===== config.mk =====
export PLATFORM = asap7
export DESIGN_NAME = sort4_seq_ctrl
export DESIGN_NICKNAME = d
export VERILOG_FILES = /design/src/rtl/sort4_seq_ctrl.sv
export SDC_FILE = /design/constraint.sdc
export NUM_CORES = 1
export LEC_CHECK = 0
export CORE_MARGIN = 1
export CORE_UTILIZATION = 40
export CORNER = TC
export CTS_CLUSTER_SIZE = 14
export DETAILED_ROUTE_END_ITERATION = 10
export DONT_BUFFER_PORTS = 1
export SYNTH_ARGS = -nofsm -noshare
export SYNTH_HDL_FRONTEND = slang
export SYNTH_SLANG_ARGS = --single-unit

===== constraint.sdc =====
# times in ps, capacitances in fF
create_clock -name clk -period 229 [get_ports clk]
set_input_delay 45.8 -clock clk [delete_from_list [all_inputs] [get_ports clk]]
set_output_delay 45.8 -clock clk [all_outputs]
set_load 1 [all_outputs]

===== src/rtl/sort4_seq_ctrl.sv =====
// Sequential bubble-sort controller: loads N values, sorts them using an external
// magnitude comparator, then streams them out smallest first.
module sort4_seq_ctrl #(
  parameter int unsigned N = 4,
  parameter int unsigned W = 4
) (
  input  logic         clk,
  input  logic         rst,
  input  logic         in_valid,
  input  logic [W-1:0] in_data,
  output logic         in_ready,
  output logic         out_valid,
  output logic [W-1:0] out_data,
  input  logic         out_ready,
  output logic [W-1:0] cmp_a,
  output logic [W-1:0] cmp_b,
  input  logic         cmp_gt,
  input  logic         cmp_eq,
  input  logic         cmp_lt,
  output logic         busy,
  output logic         sort_done,
  output logic         cmp_err
);

  localparam int unsigned IW = (N > 2) ? $clog2(N) : 1;
  localparam logic [IW-1:0] LastIdx = IW'(N - 1);
  localparam logic [IW-1:0] LastCmp = IW'(N - 2);

  typedef enum logic [1:0] {StLoad, StSort, StDrain} state_e;

  state_e        state_q, state_d;
  logic [W-1:0]  mem_q [N];
  logic [W-1:0]  mem_d [N];
  logic [IW-1:0] k_q, k_d;
  logic [IW-1:0] i_q, i_d;
  logic [IW-1:0] j_q, j_d;
  logic          cmp_err_q, cmp_err_d;
  logic [IW-1:0] j_nxt;
  logic [1:0]    cmp_sum;

  assign j_nxt   = j_q + 1'b1;
  assign cmp_sum = {1'b0, cmp_gt} + {1'b0, cmp_eq} + {1'b0, cmp_lt};
  assign cmp_a   = mem_q[j_q];
  assign cmp_b   = mem_q[j_nxt];
  assign cmp_err = cmp_err_q;

  always_comb begin
    state_d   = state_q;
    mem_d     = mem_q;
    k_d       = k_q;
    i_d       = i_q;
    j_d       = j_q;
    cmp_err_d = cmp_err_q;
    in_ready  = 1'b0;
    out_valid = 1'b0;
    out_data  = '0;
    busy      = 1'b0;
    sort_done = 1'b0;

    case (state_q)
      StLoad: begin
        in_ready = 1'b1;
        if (in_valid) begin
          mem_d[k_q] = in_data;
          if (k_q == LastIdx) begin
            k_d     = '0;
            i_d     = '0;
            j_d     = '0;
            state_d = StSort;
          end else begin
            k_d = k_q + 1'b1;
          end
        end
      end

      StSort: begin
        busy = 1'b1;
        // Only gt drives the swap, so equal elements keep their order.
        if (cmp_gt) begin
          mem_d[j_q]   = mem_q[j_nxt];
          mem_d[j_nxt] = mem_q[j_q];
        end
        if (cmp_sum != 2'd1) begin
          cmp_err_d = 1'b1;
        end
        if (i_q == LastCmp && j_q == '0) begin
          sort_done = 1'b1;
          i_d       = '0;
          j_d       = '0;
          state_d   = StDrain;
        end else if (j_q == LastCmp - i_q) begin
          j_d = '0;
          i_d = i_q + 1'b1;
        end else begin
          j_d = j_nxt;
        end
      end

      StDrain: begin
        busy      = 1'b1;
        out_valid = 1'b1;
        out_data  = mem_q[k_q];
        if (out_ready) begin
          if (k_q == LastIdx) begin
            k_d     = '0;
            state_d = StLoad;
          end else begin
            k_d = k_q + 1'b1;
          end
        end
      end

      default: state_d = StLoad;
    endcase
  end

  always_ff @(posedge clk) begin
    if (rst) begin
      state_q   <= StLoad;
      mem_q     <= '{default: '0};
      k_q       <= '0;
      i_q       <= '0;
      j_q       <= '0;
      cmp_err_q <= 1'b0;
    end else begin
      state_q   <= state_d;
      mem_q     <= mem_d;
      k_q       <= k_d;
      i_q       <= i_d;
      j_q       <= j_d;
      cmp_err_q <= cmp_err_d;
    end
  end

endmodule


* After elaboration in Yosys (flattened, before gate mapping)
Cells that the tools add are included.
W data, S select, Z words.
** Operators by class
- Add/sub/neg operators :: 6
- $mul :: 0
- Div/mod/pow operators :: 0
- Order comparisons :: 6
- Eq/ne operators :: 13
- Shift operators :: 0
- Muxes and demuxes :: 44
- Bitwise operators :: 3
- Reductions and logical operators :: 15
** Operators by type and width (count)
- $bwmux W16 :: 3
- $mux W4 :: 10
- $mux W16 :: 2
- $pmux W16 S2 :: 1
- $mux W2 :: 13
- $bmux W4 S2 :: 3
- $demux W4 S2 :: 3
- $ne A2 B2 Y1 const B :: 6
- $pmux W2 S2 :: 3
- $ge A3 B3 Y1 const B :: 3
- $lt A3 B1 Y1 const B :: 3
- $not A2 Y3 :: 3
- $reduce_and A3 Y1 :: 3
- $add A2 B1 Y2 const B :: 3
- $eq A2 B2 Y1 const B :: 3
- $pmux W2 S3 :: 1
- $mux W1 :: 5
- $reduce_and A5 Y1 :: 1
- $logic_and A1 B1 Y1 :: 4
- $logic_not A2 Y1 :: 2
- $reduce_and A4 Y1 :: 1
- $reduce_bool A2 Y1 :: 2
- $ne A3 B3 Y1 const B :: 1
- $add A1 B1 Y2 :: 1
- other kinds (7) :: 7
** Word-level totals
- Register bits after elaboration :: 25
- Latch bits :: 0
- Memory bits (writable) :: 0
- Bits in read-only memories :: 0
- Input bits :: 11
- Output and inout bits :: 17
- Word-level logic and storage cells :: 96
- Memories :: 0

* Logic depth before layout (Yosys ltp)
Gate-level depths: netlist of the first run.
- Depth in word-level cells :: 9
- Mapped depth :: 7
- Depth with buffers taken out :: 5

* Least setup slack after synthesis of the first run
Ideal clock, no wire load.
- Path type :: flip-flop to output port
- From :: register k_q[1]
- To :: output port out_data[0]
- Data arrival time :: 204.5 ps
- Required time :: 183.2 ps
- Setup slack :: -21.3 ps
- Stages on the path, launching flop included :: 6
- Buffers on the path :: 3
- Path through :: DFFHQNx1 -> BUFx2 -> BUFx2 -> BUFx2 -> OA211x2 -> OA21x2
** On the way
- Word-level cells in the longest chain between the ends :: 5
** Ends and longest elaborated chain
- start, declared :: RTL line 34 : logic [IW-1:0] k_q, k_d;
- start signal, assigned :: RTL line 128 : k_q <= k_d;
- $not A2 Y3 (implied by the code) :: RTL line 102 : out_data = mem_q[k_q];
- $bmux W4 S2 :: RTL line 102
- $mux W4 (implied by the code) (2 in a row) :: RTL line 102
- $mux W4 :: RTL line 60 : case (state_q)
- end, declared :: RTL line 13 : output logic [W-1:0] out_data,
Every way passes these cells. The select of a mux whose other input is x is not followed.

* Worst setup path after layout of the first run
- From :: register j_q[1]
- To :: output port cmp_a[1]
** On the way
- Word-level cells in the longest chain between the ends :: 4
** Ends and longest elaborated chain
- start, declared :: RTL line 36 : logic [IW-1:0] j_q, j_d;
- start signal, assigned :: RTL line 130 : j_q <= j_d;
- $not A2 Y3 (implied by the code) :: RTL line 43 : assign cmp_a = mem_q[j_q];
- $bmux W4 S2 :: RTL line 43
- $mux W4 (implied by the code) (2 in a row) :: RTL line 43
- end, declared :: RTL line 15 : output logic [W-1:0] cmp_a,
Every way passes these cells. The select of a mux whose other input is x is not followed.

==> results of run 1 <==
==> kinds of logic after synthesis <==
logic type      after synthesis  synth area share (%)
simple gates                 97                  28.1
compound gates               95                  35.8
buf+inv                      47                  10.4
flops                        25                  23.2
xor+xnor                      5                  2.59
==> routing by layer <==
| layer | track usage [%] | part of all wire [%] |
|---|---|---|
| M2 | 17.5 | 39 |
| M3 | 15.5 | 48 |
| M4 | 2.17 | 9.9 |
| M5 | 1.77 | 2.3 |
| M6 | 0 | 0 |
| M7 | 0 | 0 |
==> metrics by stage <==
stage | area, um2 | power [W] | utilization (%) | worst slack, ps | hold slack (ps)
detailed placement | 35.2 | 0.000238 | 46.3 | -27.2 | 67.0
finish | 39.4 | 0.000324 | 51.8 | -55.1 | 2.34
global route | 39.4 | 0.000332 | 51.8 | -61.3 | 2.30
CTS | 38.9 | 0.000320 | 51.2 | -53.5 | 1.78
global placement | 35.2 | 0.000237 | 46.3 | -23.0 | 68.8
floorplan | 32.0 | 0.000225 | - | -15.8 | 64.6
==> worst max path at each step <==
stage / startpoint / to / slack, ps / cells past startpoint
6_report: j_q[1] / cmp_a[1] / -55 / 5
5_1_grt: j_q[1] / cmp_a[0] / -61 / 5
4_1_cts: j_q[1] / cmp_a[3] / -54 / 5
3_5_place_dp: k_q[1] / j_q[0] / -27 / 6
3_3_place_gp: k_q[1] / j_q[0] / -23 / 6
2_1_floorplan: state_q[0] / mem_q[4] / -16 / 6
==> synthesized netlist by cell type, types with 2 or more instances <==
| cell | number | area share, % |
|---|---|---|
| NOR2x1 | 17 | 4.7 |
| AND4x1 | 2 | 0.65 |
| AO211x2 | 4 | 3.0 |
| AO221x1 | 13 | 6.0 |
| XNOR2x2 | 4 | 2.0 |
| OA21x2 | 19 | 6.2 |
| NAND2x1 | 38 | 11 |
| AND3x1 | 16 | 4.4 |
| AO32x1 | 4 | 1.5 |
| OR3x1 | 4 | 1.1 |
| OR2x2 | 3 | 0.83 |
| OA211x2 | 21 | 7.8 |
| INVx1 | 22 | 3.1 |
| OAI22x1 | 8 | 3.7 |
| BUFx6f | 3 | 1.4 |
| AND2x2 | 9 | 2.5 |
| AND3x2 | 3 | 0.97 |
| DFFHQNx1 | 25 | 23 |
| AND2x4 | 2 | 0.93 |
| BUFx2 | 16 | 3.7 |
| BUFx3 | 2 | 0.56 |
| AOI21x1 | 3 | 1.1 |
| AO21x1 | 22 | 6.1 |
| INVx2 | 2 | 0.37 |
==> where the power goes <==
group / internal [W] / leakage [nW] / total (W) / switching, W
clock network: 0.0000320 / 0.512 / 0.0000756 / 0.0000436
logic: 0.0000571 / 40.7 / 0.000102 / 0.0000451
registers: 0.000137 / 5.57 / 0.000146 / 0.00000953
==> state kept, by name (all words and copies together), names as in the netlist <==
register and cells:
cmp_err 1, i_q 2, j_q 2, k_q 2
mem_q 16, state_q 2
==> area by class of cell <==
| cell class | count | area [um2] |
|---|---|---|
| timing repair buffer | 60 | 7.09 |
| sequential | 25 | 7.30 |
| multi-input combinational | 197 | 21.5 |
| tap | 64 | 1.87 |
| clock buffer | 4 | 0.423 |
| inverter | 25 | 1.25 |
| fill | 427 | 36.7 |
==> timing repair <==
item / in CTS / in global routing
endpoints found under the setup margin: 37 / 37
gates cloned: 1 / 1
pin swaps: 20 / 11
setup buffers: 22 / 2
gates resized for setup: 31 / 11
==> flow_summary.json, run 1 <==
{
  "die_area_um2": 118,
  "clk_latency_ps": 53,
  "fin_crit_ps": 284,
  "drt-initial-drc-count": 59,
  "ant_nets": 0,
  "dp_hpwl_um": 512,
  "setup_slack_ps": -55.1,
  "cpPeakStageDelay_ps": 68,
  "hold_start": "rst",
  "vdd_ir_drop_max_mv": 2.42,
  "ff2ff_setup_slack_ps": -45,
  "final_common_cell": "NAND2x1",
  "fmax_mhz": 3520,
  "ys_warn_count": 1,
  "min_to": "j_q[1]",
  "cap_viol_max_count": 0,
  "setup.worst_path.start_class": "register",
  "rsz0062_at_grt": "yes",
  "m3_length_um": 362,
  "htreeDepth": 1,
  "dieWidth_um": 10.9,
  "synth_area_um2": 31.5,
  "ys_ff_latch": 25,
  "grt_pass1_wl_um": 1180,
  "fin_tns_setup_ps": -1442,
  "drv_slew": 0,
  "r2r-end": "mem_q[5]",
  "syn_nets": 280,
  "violations": "negative setup slack",
  "drt-wirelength-per-cell_um": 1.99,
  "critPathSlowestCell": "DFFHQNx1",
  "crit_fanout": 14,
  "crit_chain": "BUFx6f > BUFx12f > NAND2x1 > OA211x2 > AO21x1",
  "finalHoldViolations": 0,
  "finalCritPeriodShare_pct": 124,
  "nets": 323,
  "status": "complete, but fails checks",
  "layout-drive-gt1-share_pct": 44.4,
  "r2r_start": "k_q[1]",
  "grt_pass1_vias": 2438,
  "r2r_cells": 8,
  "worst_pin_slew_ps": 80.1,
  "cts.clk_slew.worst_paths_ps": 48,
  "die_y_um": 10.9,
  "hold_class": "input port to register",
  "grt_max_degree": 19,
  "synth-main-ff-cell": "DFFHQNx1",
  "vias": 2620,
  "drt-total-wl_um": 748,
  "crit_required_ps": 183,
  "yosysSeqAreaShare_pct": 23.2,
  "syn_inst": 269,
  "drtPass1Iterations": 4,
  "cts_root_buf": "BUFx2",
  "mostFrequentLayoutCells": "NAND2x1, BUFx3, DFFHQNx1",
  "core_um2": 76.0,
  "rows": 32,
  "crit_family": "flip-flops",
  "setup_viol": 36,
  "route.m4.wl_um": 74,
  "powerDensity_nw_per_um2": 8230,
  "vias_per_cell": 6.99,
  "fin_cells": 375,
  "place.gp.congestion": 0.570,
  "area_growth_pct": 25.2,
  "critPathArrivalTime_ps": 238,
  "clock_skew_ps": 4.72,
  "leakagePower_nw": 46.8,
  "dp.cells": 347,
  "io_buffers": 0,
  "min_path_cells": 2,
  "diodes": 0,
  "drc": 0,
  "avgSynthCellArea_um2": 0.117,
  "clock-sinks": 25,
  "ios": 28,
  "cts_tree": "done",
  "end_kind": "output pin",
  "ys_types": 31,
  "numCtsBuffers": 3,
  "grt_overflow_total": 0,
  "ys_async_sr_fraction_pct": 0,
  "post_cts_hold_buffer_count": 0,
  "worstSetupPathType": "register to output pin",
  "cts.path.max_buffers": 2,
  "slew_headroom_pct": 75.0,
  "path_buf_inv": 2,
  "wl_m2_um": 294,
  "grtUsageTotal_pct": 7.66,
  "initial_core_util_pct": 41.4
}
Note: power is estimated with default switching activity, not from simulation.
==> inputs of run 2 (changes only) <==
- CORE_ASPECT_RATIO: not set -> 0.5
==> flow_summary.json, run 2 (synthesis results as in run 1) <==
{
  "setup_viol": 36,
  "mostFrequentLayoutCells": "NAND2x1, BUFx3, DFFHQNx1",
  "vdd_ir_drop_max_mv": 4.88,
  "wl_m2_um": 327,
  "clock-sinks": 25,
  "crit_chain": "BUFx6f > BUFx4f > NAND2x2 > OR3x1 > NOR2x1",
  "grt_pass1_wl_um": 1140,
  "crit_fanout": 5,
  "min_path_cells": 2,
  "fillers": 391,
  "finalHoldViolations": 0,
  "m3_length_um": 326,
  "grt_overflow_total": 0,
  "drt-wirelength-per-cell_um": 2.10,
  "cpPeakStageDelay_ps": 62,
  "dieWidth_um": 14.5,
  "cts_tree": "done",
  "nets": 321,
  "diodes": 0,
  "drtPass1Iterations": 4,
  "highest_layer": "M5",
  "combinationalPowerShare_pct": 27.5,
  "finalCritPeriodShare_pct": 123,
  "cts.clk_slew.worst_paths_ps": 31,
  "crit_required_ps": 183,
  "critPathArrivalTime_ps": 235,
  "crit_family": "simple AND/OR/NAND/NOR gates",
  "place.gp.congestion": 0.532,
  "drt-initial-drc-count": 57,
  "p_switching_w": 0.0000998,
  "cts_root_buf": "BUFx4",
  "top_register": "mem_q",
  "setup_slack_ps": -52.2,
  "vias": 2583,
  "vias_per_cell": 7.32,
  "critPathSlowestCell": "DFFHQNx1",
  "setup.worst_path.start_class": "register",
  "total_power_w": 0.000358,
  "initial_core_util_pct": 42.5,
  "rsz0062_at_grt": "yes",
  "die_y_um": 8.27,
  "cap_viol_max_count": 0,
  "worst_pin_slew_ps": 67.9,
  "internal_power_w": 0.000259,
  "rows": 22,
  "fmax_mhz": 3560,
  "drv_slew": 0,
  "largest_register_ffs": 16,
  "die_area_um2": 120,
  "core_um2": 74.1,
  "drt-total-wl_um": 741,
  "clock_skew_ps": 3.54,
  "violations": "negative setup slack",
  "fin_crit_ps": 281,
  "layout-drive-gt1-share_pct": 44.0,
  "htreeDepth": 1,
  "leakagePower_nw": 46.5,
  "path_buf_inv": 2,
  "p_seq_share_pct": 40.8,
  "area_growth_pct": 23.3,
  "final-seq-area_um2": 7.30,
  "route.m4.wl_um": 76,
  "end_kind": "output pin",
  "ant_nets": 0,
  "grtUsageTotal_pct": 7.49,
  "powerDensity_nw_per_um2": 9240,
  "slew_headroom_pct": 78.8,
  "status": "complete, but fails checks",
  "numCtsBuffers": 3,
  "p_sw_share_pct": 27.8,
  "holdWs_ps": 2.37,
  "pre_cts_ws_ps": -23.1,
  "io_buffers": 0,
  "cp_num_cells": 5,
  "grt_max_degree": 26,
  "fin_tns_setup_ps": -1167,
  "dp_hpwl_um": 551,
  "grt_pass1_vias": 2241,
  "ios": 28,
  "clockPowerShare_pct": 31.7,
  "worstSetupPathType": "register to output pin",
  "drc": 0,
  "hold_class": "input port to register",
  "multiInputGateArea_um2": 21.5,
  "clk_latency_ps": 56,
  "cts.path.max_buffers": 2,
  "r2r_cells": 7
}
run 2: cell types whose count changed in the layout (fill, tap and decap cells not counted), moves of 3 or more:
cell    previous run  this run
BUFx6f            22        15
BUFx2              3         0
BUFx4f             1         4
BUFx4              0         3
run 2: area by class of cell:
class                   instances  area share (%)
multi-input cells             197            55.3
flip-flops and latches         25            18.8
repair buffers                 58            17.4
well taps                      44            3.31
inverters                      25            3.19
clock buffers                   4            1.92
run 2: worst paths after layout:
kind / start / endpoint / slack [ps]
hold / removal: rst / j_q[1] / 2
hold reg to reg: cmp_err / cmp_err / 71
setup reg to reg: state_q[1] / mem_q[8] / -32
setup / recovery: j_q[1] / sort_done / -52
run 2: repair_timing:
action	4_1_cts	5_1_grt
setup buffers	17	1
hold buffers	0	0
cloned	0	1
pin swaps	21	13
setup endpoints to repair	35	38
gates resized for setup	29	5
run 2: routing by layer:
layer | vias up | global-route usage (%)
M7 | - | 0
M6 | 0 | 0
M5 | 0 | 0.935
M4 | 12 | 2.38
M3 | 160 | 13.7
M2 | 1378 | 19.2
M1 | 1033 | -
run 2: worst register-to-register path: cells and delay by family, from the launching register on:
kind / cells / stage delay, ps
and+or+nand+nor: 2 / 53
buffers and inverters: 3 / 61
AOI/OAI and AO/OA: 2 / 68
DFF: 1 / 69
run 2: power groups by stage:
| stage | Clock, W | Combinational [W] | Sequential [W] |
|---|---|---|---|
| 2_1_floorplan | 0 | 0.0000747 | 0.000150 |
| 3_3_place_gp | 0 | 0.0000849 | 0.000152 |
| 3_5_place_dp | 0 | 0.0000855 | 0.000152 |
| 4_1_cts | 0.000114 | 0.0000961 | 0.000146 |
| 5_1_grt | 0.000118 | 0.000103 | 0.000147 |
| 6_report | 0.000114 | 0.0000984 | 0.000146 |
run 2: through the flow:
step / cell area [um2] / std cells / util [%]
after floorplan: 32.0 / 269 / -
after global placement: 34.9 / 331 / 47.1
after detailed placement: 34.9 / 331 / 47.1
after CTS: 38.5 / 351 / 51.9
after global routing: 38.8 / 353 / 52.4
final: 38.8 / 353 / 52.4
